$ cat config.mk
export PLATFORM = ihp-sg13g2
export DESIGN_NAME = timer_round
export DESIGN_NICKNAME = d
export VERILOG_FILES = /design/src/rtl/timer_round.sv
export SDC_FILE = /design/constraint.sdc
export NUM_CORES = 1
export LEC_CHECK = 0
export BUFFER_PORTS_ARGS = -buffer_cell sg13g2_buf_2
export CORE_AREA = 18 18 81 84
export CTS_BUF_LIST = sg13g2_buf_2
export DETAILED_ROUTE_END_ITERATION = 7
export DIE_AREA = 0 0 99 102
export GPL_ROUTABILITY_DRIVEN = 0
export SYNTH_ARGS = -nofsm -noshare
export SYNTH_HDL_FRONTEND = slang
export SYNTH_SLANG_ARGS = --single-unit
$ cat constraint.sdc
create_clock -name clk_i -period 2 [get_ports clk_i]
set_input_delay 0.5 -clock clk_i [delete_from_list [all_inputs] [get_ports clk_i]]
set_output_delay 0.5 -clock clk_i [all_outputs]
set_load 0.005 [all_outputs]
$ cat src/rtl/timer_round.sv
// rtl/timer_round.sv - prescaled up-counter with one-shot / auto-wrap terminal handling
// Three-state IDLE/RUN/DONE controller; all outputs come straight from registers.
module timer_round #(
    parameter int N   = 4,
    parameter int DIV = 1
) (
    input  logic         clk_i,
    input  logic         r_i,
    input  logic         e_i,
    input  logic         start_i,
    input  logic         stop_i,
    input  logic         mode_i,
    input  logic [N-1:0] limit_i,
    output logic [N-1:0] tempo_o,
    output logic         end_time,
    output logic         expired_o,
    output logic         run_o
);

    localparam int PW = (DIV > 1) ? $clog2(DIV) : 1;
    localparam logic [PW-1:0] PRE_LAST = PW'(DIV - 1);

    typedef enum logic [1:0] {
        IDLE = 2'd0,
        RUN  = 2'd1,
        DONE = 2'd2
    } state_t;

    state_t          state_q;
    logic [N-1:0]    tempo_q;
    logic [PW-1:0]   pre_q;
    logic            end_q;
    logic            expired_q;
    logic            run_q;
    logic            tempo_tick;

    // With DIV=1 pre_q stays 0 and PRE_LAST is 0, so every accepted e_i is a tick.
    assign tempo_tick = e_i && (pre_q == PRE_LAST);

    always_ff @(posedge clk_i) begin
        if (r_i) begin
            state_q   <= IDLE;
            tempo_q   <= '0;
            pre_q     <= '0;
            end_q     <= 1'b0;
            expired_q <= 1'b0;
            run_q     <= 1'b0;
        end else begin
            end_q <= 1'b0;
            case (state_q)
                IDLE: begin
                    if (!stop_i && start_i) begin
                        state_q <= RUN;
                        run_q   <= 1'b1;
                        tempo_q <= '0;
                        pre_q   <= '0;
                    end
                end
                RUN: begin
                    if (stop_i) begin
                        state_q   <= IDLE;
                        run_q     <= 1'b0;
                        tempo_q   <= '0;
                        pre_q     <= '0;
                        expired_q <= 1'b0;
                    end else if (start_i) begin
                        tempo_q <= '0;
                        pre_q   <= '0;
                    end else if (e_i) begin
                        if (tempo_tick) begin
                            pre_q <= '0;
                            // >= so a limit lowered below the count still terminates
                            if (tempo_q >= limit_i) begin
                                end_q <= 1'b1;
                                if (mode_i) begin
                                    tempo_q <= '0;
                                end else begin
                                    state_q   <= DONE;
                                    run_q     <= 1'b0;
                                    expired_q <= 1'b1;
                                end
                            end else begin
                                tempo_q <= tempo_q + N'(1);
                            end
                        end else begin
                            pre_q <= pre_q + PW'(1);
                        end
                    end
                end
                DONE: begin
                    if (stop_i) begin
                        state_q   <= IDLE;
                        tempo_q   <= '0;
                        pre_q     <= '0;
                        expired_q <= 1'b0;
                    end else if (start_i) begin
                        state_q   <= RUN;
                        run_q     <= 1'b1;
                        tempo_q   <= '0;
                        pre_q     <= '0;
                        expired_q <= 1'b0;
                    end
                end
                default: begin
                    state_q <= IDLE;
                    run_q   <= 1'b0;
                end
            endcase
        end
    end

    assign tempo_o   = tempo_q;
    assign end_time  = end_q;
    assign expired_o = expired_q;
    assign run_o     = run_q;

endmodule

$ cat ihp-sg13g2_excerpts/config.mk
# From ihp-sg13g2/config.mk (excerpt)
# The design's config.mk overrides what is set with ?=.
export DONT_USE_CELLS += \
sg13g2_lgcp_1 \
sg13g2_sighold \
sg13g2_slgcp_1 \
sg13g2_dfrbp_2
export IO_PLACER_V ?= Metal2
export IO_PLACER_H ?= Metal3
export MIN_ROUTING_LAYER    ?= Metal2
export MAX_ROUTING_LAYER    ?= Metal5
$ cat ihp-sg13g2_excerpts/tech.lef
# From ihp-sg13g2/lef/sg13g2_tech.lef (excerpt)
LAYER Metal1
  TYPE ROUTING ;
  DIRECTION HORIZONTAL ;
  PITCH 0.42 ;
  WIDTH 0.16 ;
END Metal1
LAYER Metal2
  TYPE ROUTING ;
  DIRECTION VERTICAL ;
  PITCH 0.48 ;
  WIDTH 0.20 ;
END Metal2
LAYER Metal3
  TYPE ROUTING ;
  DIRECTION HORIZONTAL ;
  PITCH 0.42 ;
  WIDTH 0.20 ;
END Metal3
LAYER Metal4
  TYPE ROUTING ;
  DIRECTION VERTICAL ;
  PITCH 0.48 ;
  WIDTH 0.20 ;
END Metal4
LAYER Metal5
  TYPE ROUTING ;
  DIRECTION HORIZONTAL ;
  PITCH 0.42 ;
  WIDTH 0.20 ;
END Metal5
# From ihp-sg13g2/lef/sg13g2_stdcell.lef (excerpt)
SITE CoreSite
  CLASS CORE ;
  SIZE 0.48 BY 3.78 ;
END CoreSite
$ cat ihp-sg13g2_excerpts/setRC.tcl
# From ihp-sg13g2/setRC.tcl (excerpt)
# kohm/um and pF/um, for estimates until the routed wires are extracted.
set_layer_rc -layer Metal2 -resistance 2.53519E-03 -capacitance 1.69121E-04
set_layer_rc -layer Metal3 -resistance 1.54329E-03 -capacitance 1.82832E-04
set_layer_rc -layer Metal4 -resistance 6.31424E-04 -capacitance 1.66454E-04
set_layer_rc -layer Metal5 -resistance 6.84051E-04 -capacitance 8.57431E-05
set_wire_rc -signal -resistance 2.07259E-03 -capacitance 1.73072E-04
set_wire_rc -clock -resistance 2.48603E-03 -capacitance 1.44812E-04
$ cat ihp-sg13g2_excerpts/cells.lib
/* Excerpt of the cell library that the flow read, with its values unchanged. Cells: for some kinds
   of gate, the type with the most instances after synthesis. Some cells of the worst setup path
   after layout are included. Delay tables are given for some arcs of that path, cut to the rows and
   columns near its slews and loads. Where several tables fit an arc's edges, the slowest sets its
   delay; tables that set no delay on this path are left out. Everything else is left out. */
/* ihp-sg13g2/lib/sg13g2_stdcell_typ_1p20V_25C.lib */
library (sg13g2_stdcell_typ_1p20V_25C) {
  delay_model : table_lookup;
  capacitive_load_unit (1,pf);
  leakage_power_unit : "1pW";
  time_unit : "1ns";
  voltage_unit : "1V";
  input_threshold_pct_fall : 50;
  input_threshold_pct_rise : 50;
  nom_temperature : 25;
  nom_voltage : 1.2;
  output_threshold_pct_fall : 50;
  output_threshold_pct_rise : 50;
  slew_lower_threshold_pct_fall : 20;
  slew_lower_threshold_pct_rise : 20;
  slew_upper_threshold_pct_fall : 80;
  slew_upper_threshold_pct_rise : 80;
  operating_conditions (sg13g2_stdcell_typ_1p20V_25C) {
    process : 1;
    temperature : 25;
    voltage : 1.2;
  }
  lu_table_template (TIMING_DELAY_7x7ds1) {
    variable_1 : input_net_transition;
    variable_2 : total_output_net_capacitance;
  }
  cell (sg13g2_a21o_1) {
    area : 12.7008;
    pin (X) {
      direction : "output";
      function : "((A1*A2)+B1)";
      timing () {
        related_pin : "A2";
        timing_sense : positive_unate;
        timing_type : combinational;
        when : "!B1";
        cell_rise (TIMING_DELAY_7x7ds1) {
          index_1 ("0.0186, 0.0966");
          index_2 ("0.001, 0.0234");
          values ( \
            "0.0846909, 0.155278", \
            "0.117911, 0.188922" \
          );
        }
      }
    }
    pin (A1) {
      direction : "input";
      capacitance : 0.00271758;
    }
    pin (A2) {
      direction : "input";
      capacitance : 0.00280734;
    }
    pin (B1) {
      direction : "input";
      capacitance : 0.00263163;
    }
  }
  cell (sg13g2_a21oi_1) {
    area : 9.072;
    cell_leakage_power : 114.477;
    pin (Y) {
      direction : "output";
      function : "!((A1*A2)+B1)";
    }
    pin (A1) {
      direction : "input";
      capacitance : 0.00301392;
    }
    pin (A2) {
      direction : "input";
      capacitance : 0.00304949;
    }
    pin (B1) {
      direction : "input";
      capacitance : 0.00287829;
    }
  }
  cell (sg13g2_buf_2) {
    area : 9.072;
    pin (X) {
      direction : "output";
      function : "A";
      timing () {
        related_pin : "A";
        timing_sense : positive_unate;
        timing_type : combinational;
        cell_fall (TIMING_DELAY_7x7ds1) {
          index_1 ("0.0186, 0.0966");
          index_2 ("0.001, 0.0468, 0.078");
          values ( \
            "0.0610477, 0.122568, 0.157706", \
            "0.0973287, 0.160149, 0.195372" \
          );
        }
      }
    }
    pin (A) {
      direction : "input";
      capacitance : 0.00261926;
    }
  }
  cell (sg13g2_dfrbpq_1) {
    area : 48.9888;
    cell_leakage_power : 510.516;
    pin (Q) {
      direction : "output";
      function : "IQ";
    }
    pin (CLK) {
      direction : "input";
      capacitance : 0.00276968;
    }
    pin (D) {
      direction : "input";
      capacitance : 0.00141962;
    }
    pin (RESET_B) {
      direction : "input";
      capacitance : 0.00508666;
    }
    ff (IQ,IQN) {
      clear : "RESET_B'";
      clocked_on : "CLK";
      next_state : "D";
    }
  }
  cell (sg13g2_nand2_1) {
    area : 7.2576;
    cell_leakage_power : 81.2456;
    pin (Y) {
      direction : "output";
      function : "!(A*B)";
    }
    pin (A) {
      direction : "input";
      capacitance : 0.00288593;
    }
    pin (B) {
      direction : "input";
      capacitance : 0.00297812;
    }
  }
  cell (sg13g2_nand2b_1) {
    area : 9.072;
    pin (Y) {
      direction : "output";
      function : "!(!A_N*B)";
      timing () {
        related_pin : "A_N";
        timing_sense : positive_unate;
        timing_type : combinational;
        cell_rise (TIMING_DELAY_7x7ds1) {
          index_1 ("0.0966, 0.174");
          index_2 ("0.001, 0.0234");
          values ( \
            "0.0854411, 0.151485", \
            "0.106475, 0.173123" \
          );
        }
      }
    }
    pin (A_N) {
      direction : "input";
      capacitance : 0.00224218;
    }
    pin (B) {
      direction : "input";
      capacitance : 0.00302537;
    }
  }
  cell (sg13g2_o21ai_1) {
    area : 9.072;
    cell_leakage_power : 126.64;
    pin (Y) {
      direction : "output";
      function : "!((A1+A2)*B1)";
      timing () {
        related_pin : "A1";
        timing_sense : negative_unate;
        timing_type : combinational;
        cell_rise (TIMING_DELAY_7x7ds1) {
          index_1 ("0.174, 0.3294");
          index_2 ("0.001, 0.0234, 0.039");
          values ( \
            "0.113884, 0.283765, 0.391799", \
            "0.14018, 0.334521, 0.447091" \
          );
        }
      }
    }
    pin (A1) {
      direction : "input";
      capacitance : 0.00337155;
    }
    pin (A2) {
      direction : "input";
      capacitance : 0.0033406;
    }
    pin (B1) {
      direction : "input";
      capacitance : 0.00320963;
    }
  }
}
Use of the excerpt's cells after synthesis
Instances and area: nand2_1 (number 12, area of all instances 87.1 um^2); nand2b_1 (number 11, area of all instances 99.8 um^2); dfrbpq_1 (number 10, area of all instances 489.9 um^2); o21ai_1 (number 10, area of all instances 90.7 um^2); a21oi_1 (number 7, area of all instances 63.5 um^2); a21o_1 (number 2, area of all instances 25.4 um^2); buf_2 (number 1, area of all instances 9.1 um^2); other types (15) (number 40, area of all instances 375.5 um^2); all cells (number 93, area of all instances 1241.0 um^2).

Worst setup path after layout, arc by arc
With extracted wires. A load is pins plus wire; the timer also models wire resistance, so a delay can differ from the table's value at that load.

Path kind: input to register. Input arrival: 0.5000 ns.

Arcs: buf_2 (timing arc A->X, transitions fall->fall, input wire delay 0.0000 ns, input slew 0.0001 ns, fanout 3, load capacitance 0.0123 pF, arc delay 0.0675 ns); or2_1 (timing arc B->X, transitions fall->fall, input wire delay 0.0001 ns, input slew 0.0304 ns, fanout 1, load capacitance 0.0035 pF, arc delay 0.0981 ns); a221oi_1 (timing arc A2->Y, transitions fall->rise, input wire delay 0.0000 ns, input slew 0.0297 ns, fanout 1, load capacitance 0.0044 pF, arc delay 0.1529 ns); a22oi_1 (timing arc A2->Y, transitions rise->fall, input wire delay 0.0000 ns, input slew 0.1230 ns, fanout 7, load capacitance 0.0281 pF, arc delay 0.2112 ns); o21ai_1 (timing arc A1->Y, transitions fall->rise, input wire delay 0.0004 ns, input slew 0.1831 ns, fanout 3, load capacitance 0.0130 pF, arc delay 0.2071 ns); nand2b_1 (timing arc A_N->Y, transitions rise->rise, input wire delay 0.0002 ns, input slew 0.1680 ns, fanout 1, load capacitance 0.0032 pF, arc delay 0.1115 ns); a21o_1 (timing arc A2->X, transitions rise->rise, input wire delay 0.0000 ns, input slew 0.0431 ns, fanout 1, load capacitance 0.0024 pF, arc delay 0.0997 ns).

Arrival time: 1.4487 ns. Data required time: 2.0483 ns. Setup slack: 0.5996 ns.

==> flow_summary.toml <==
[routing]
drt_drc_violations_left = 0
first_pass_iters = 4
num_vias = 676
wire_per_inst_um = 19.55
drt_first_iter_violations = 83
ant_nets = 0
viasPerCell = 5.587
postRouteWirelength_mm = 2.366

[worst_setup_path]
worst-path-max-fanout = 7
critical-path-top-delay-family = "compound AO/OA/AOI/OAI gates"
rr_endpoint = "tempo_o[2]"
cp-end-kind = "flip-flop"
r2r_slack_ps = 730
critical_path_class = "input port to flip-flop"
reg2reg_from = "tempo_o[2]"
crit_arrival_ps = 1450
crit_path_start_kind = "input port"
critical_path.cell_chain = "buf_2 -> or2_1 -> a221oi_1 -> a22oi_1 -> o21ai_1 -> nand2b_1 -> a21o_1"
max_stage_delay_ps = 210
required_time_at_the_worst_slack_endpoint_ps = 2050
worst_path_slowest_cell = "a22oi_1"
cp.buffers_inverters = 1
r2r.worst_path.cells = 6
worstSetupPathDepth = 7

[logic_synthesis]
post_synth_most_frequent_cells = "nand2_1, nand2b_1, dfrbpq_1, o21ai_1"
synthesis.yosys.warnings = 1
yosys.cell_count.top_type = "nand2_1"
yosys-top-cells-area = "dfrbpq_1, nand2b_1, o21ai_1"
synth_seq_area_share = 0.3947
post_synth_num_cell_types = 22
cell_area_after_synthesis_um2 = 1241
postSynthRegisterBits = 10
yosys.area.top_type = "dfrbpq_1"
synth_top_area_share = 0.3947
yosys_most_used_dff = "dfrbpq_1"
avgSynthCellArea_um2 = 13.34
synthesis.instances = 93

[cts]
clock_tree.root_cell = "buf_2"
ctsResizeCount = 0
cts_tree = "done"
cts_hold_buffers = 0
numClockSinks = 10
number_of_buffers_on_the_longest_clock_path = 2
clk_latency_worst_skew_pair_ps = 160
clock_transition_at_the_registers_of_the_reported_paths_ps = 60
cts_buffers = 3
cts_post_setup_buffers_inserted = 0
cts.htree.levels = 1

[placement]
dpl.hpwl_mm = 1.939
count_of_port_buffers_added_during_placement = 16

[global_route]
grt_first_pass_wirelength_mm = 4.039
grt_overflow = 0
initial_antenna_violation_count = 0
grt_max_degree = 9
grt_pass1_vias = 699
globalRouteTotalUtil = 0.03567

[worst_hold_path]
holdPathEnd = "state_q[0]"
holdPathStages = 2
min_from = "state_q[0]"
holdCritPathClass = "flip-flop to flip-flop"

[timing]
timing.final.hold_violations = 0
fanout_violations = 0
period_minus_slack_ps = 1400
worstMarginPinSlew_ps = 268.5
max_slew_margin_vs_limit = 0.8929
fin_crit_sh = 0.7002
setup_violations = 0
timing.setup.tns_ps = 0
skew_ps = 3.220
rsz_0062_raised_after_global_routing = "no"
max_freq_mhz = 714.1
holdWs_ps = 319.3
timing_max_transition_violations_final = 0

[finish]
post_route_cells_drive_above_1_share = 0.1653
finish.net_count = 133
n_antenna_cell = 0
area_delta_synth_final_pct = 19.01

[pwr]
power.density_nw_per_um2 = 261.4
power.ir.vdd_worst_v = 0.001392
fin_total_pwr_mw = 0.3861
power.leakage_nw = 162.0

[floorplanning]
start_util = 0.3095
tapcell.inserted = 0
core.rowCount = 17
coreArea_um2 = 4010
floorplan.die_area_um2 = 10100
width_of_the_die_um = 99
ioPinCount = 17
dieHeight_um = 102

[outcome]
result_of_the_run = "completed"

[flow_run]
cap_viol_max_count = 0
-- state kept, by name, summed over array words and instances, names as in the netlist --
signal     count
end_time       1
expired_o      1
pre_q          1
run_o          1
state_q        2
tempo_o        4
-- kinds of logic (layout without fill, tap and decap cells) --
| logic type | Yosys count | count (layout) | share of synthesized area |
|---|---|---|---|
| multiplexers | 2 | 2 | 0.03070 |
| XOR/XNOR | 1 | 1 | 0.01170 |
| AND/OR/NAND/NOR | 50 | 50 | 0.3465 |
| AO/OA/AOI/OAI | 22 | 22 | 0.1769 |
| other | 1 | 10 | 0.005848 |
| buffers and inverters | 7 | 26 | 0.03363 |
| flip-flops | 10 | 10 | 0.3947 |
-- layout by cell type (no fill, tap or decap) --
cell type,netlist,final
nor3_1,5,5
mux2_1,1,1
nor4_1,2,2
mux2_2,1,1
inv_1,6,6
or3_1,1,1
a22oi_1,1,1
buf_2,1,19
a221oi_1,2,2
a21oi_1,7,7
tiehi,1,10
dfrbpq_1,10,10
nand2b_1,11,11
buf_1,0,1
a21o_1,2,2
o21ai_1,10,10
nand3_1,4,4
xor2_1,1,1
nor2_1,7,7
nand3b_1,1,1
nor2b_1,5,5
or2_1,2,2
nand2_1,12,12
-- how the worst max path moves through the flow --
stage	start	to	slack, ps
2_1_floorplan	limit_i[2]	tempo_o[2]	630
3_3_place_gp	limit_i[2]	expired_o	450
3_5_place_dp	limit_i[2]	tempo_o[2]	430
4_1_cts	limit_i[2]	tempo_o[2]	610
5_1_grt	limit_i[2]	state_q[1]	490
6_report	limit_i[2]	tempo_o[2]	600
-- worst register-to-register path: cells and delay by family (launching register included) --
family	cells	stage delay (ps)
DFF	1	250
AOI/OAI and AO/OA	4	670
and+or+nand+nor	2	240
-- through the flow --
step / std cells / setup WS [ps] / util / instance area, µm²
finish: 121 / 599.6 / 0.3683 / 1477
global route: 121 / 485.2 / 0.3683 / 1477
CTS: 121 / 611.4 / 0.3683 / 1477
detailed placement: 118 / 433.6 / 0.3615 / 1450
global placement: 118 / 454.9 / 0.3615 / 1450
floorplan: 102 / 632.8 / - / 1306
-- routing by layer --
layer / up-vias / global-route usage / routed length (µm)
Metal5: - / 0 / 0
Metal4: 0 / 0 / 31
Metal3: 10 / 0.06206 / 1183
Metal2: 295 / 0.08228 / 1150
Metal1: 371 / - / -
-- power by group --
part / internal [mW] / switching [mW]
registers: 0.272 / 0.00124
clock network: 0.0299 / 0.0424
logic: 0.0174 / 0.0230
total: 0.319 / 0.0667
-- area by class of cell --
cell class                 instances  area, µm²
sequential                        10      489.9
timing repair buffer              17      152.4
inverter                           6      32.66
tie                               10      72.58
multi-input combinational         75      702.2
fill                             267       2533
clock buffer                       3      27.22
Note: power is estimated with default switching activity, not from simulation.
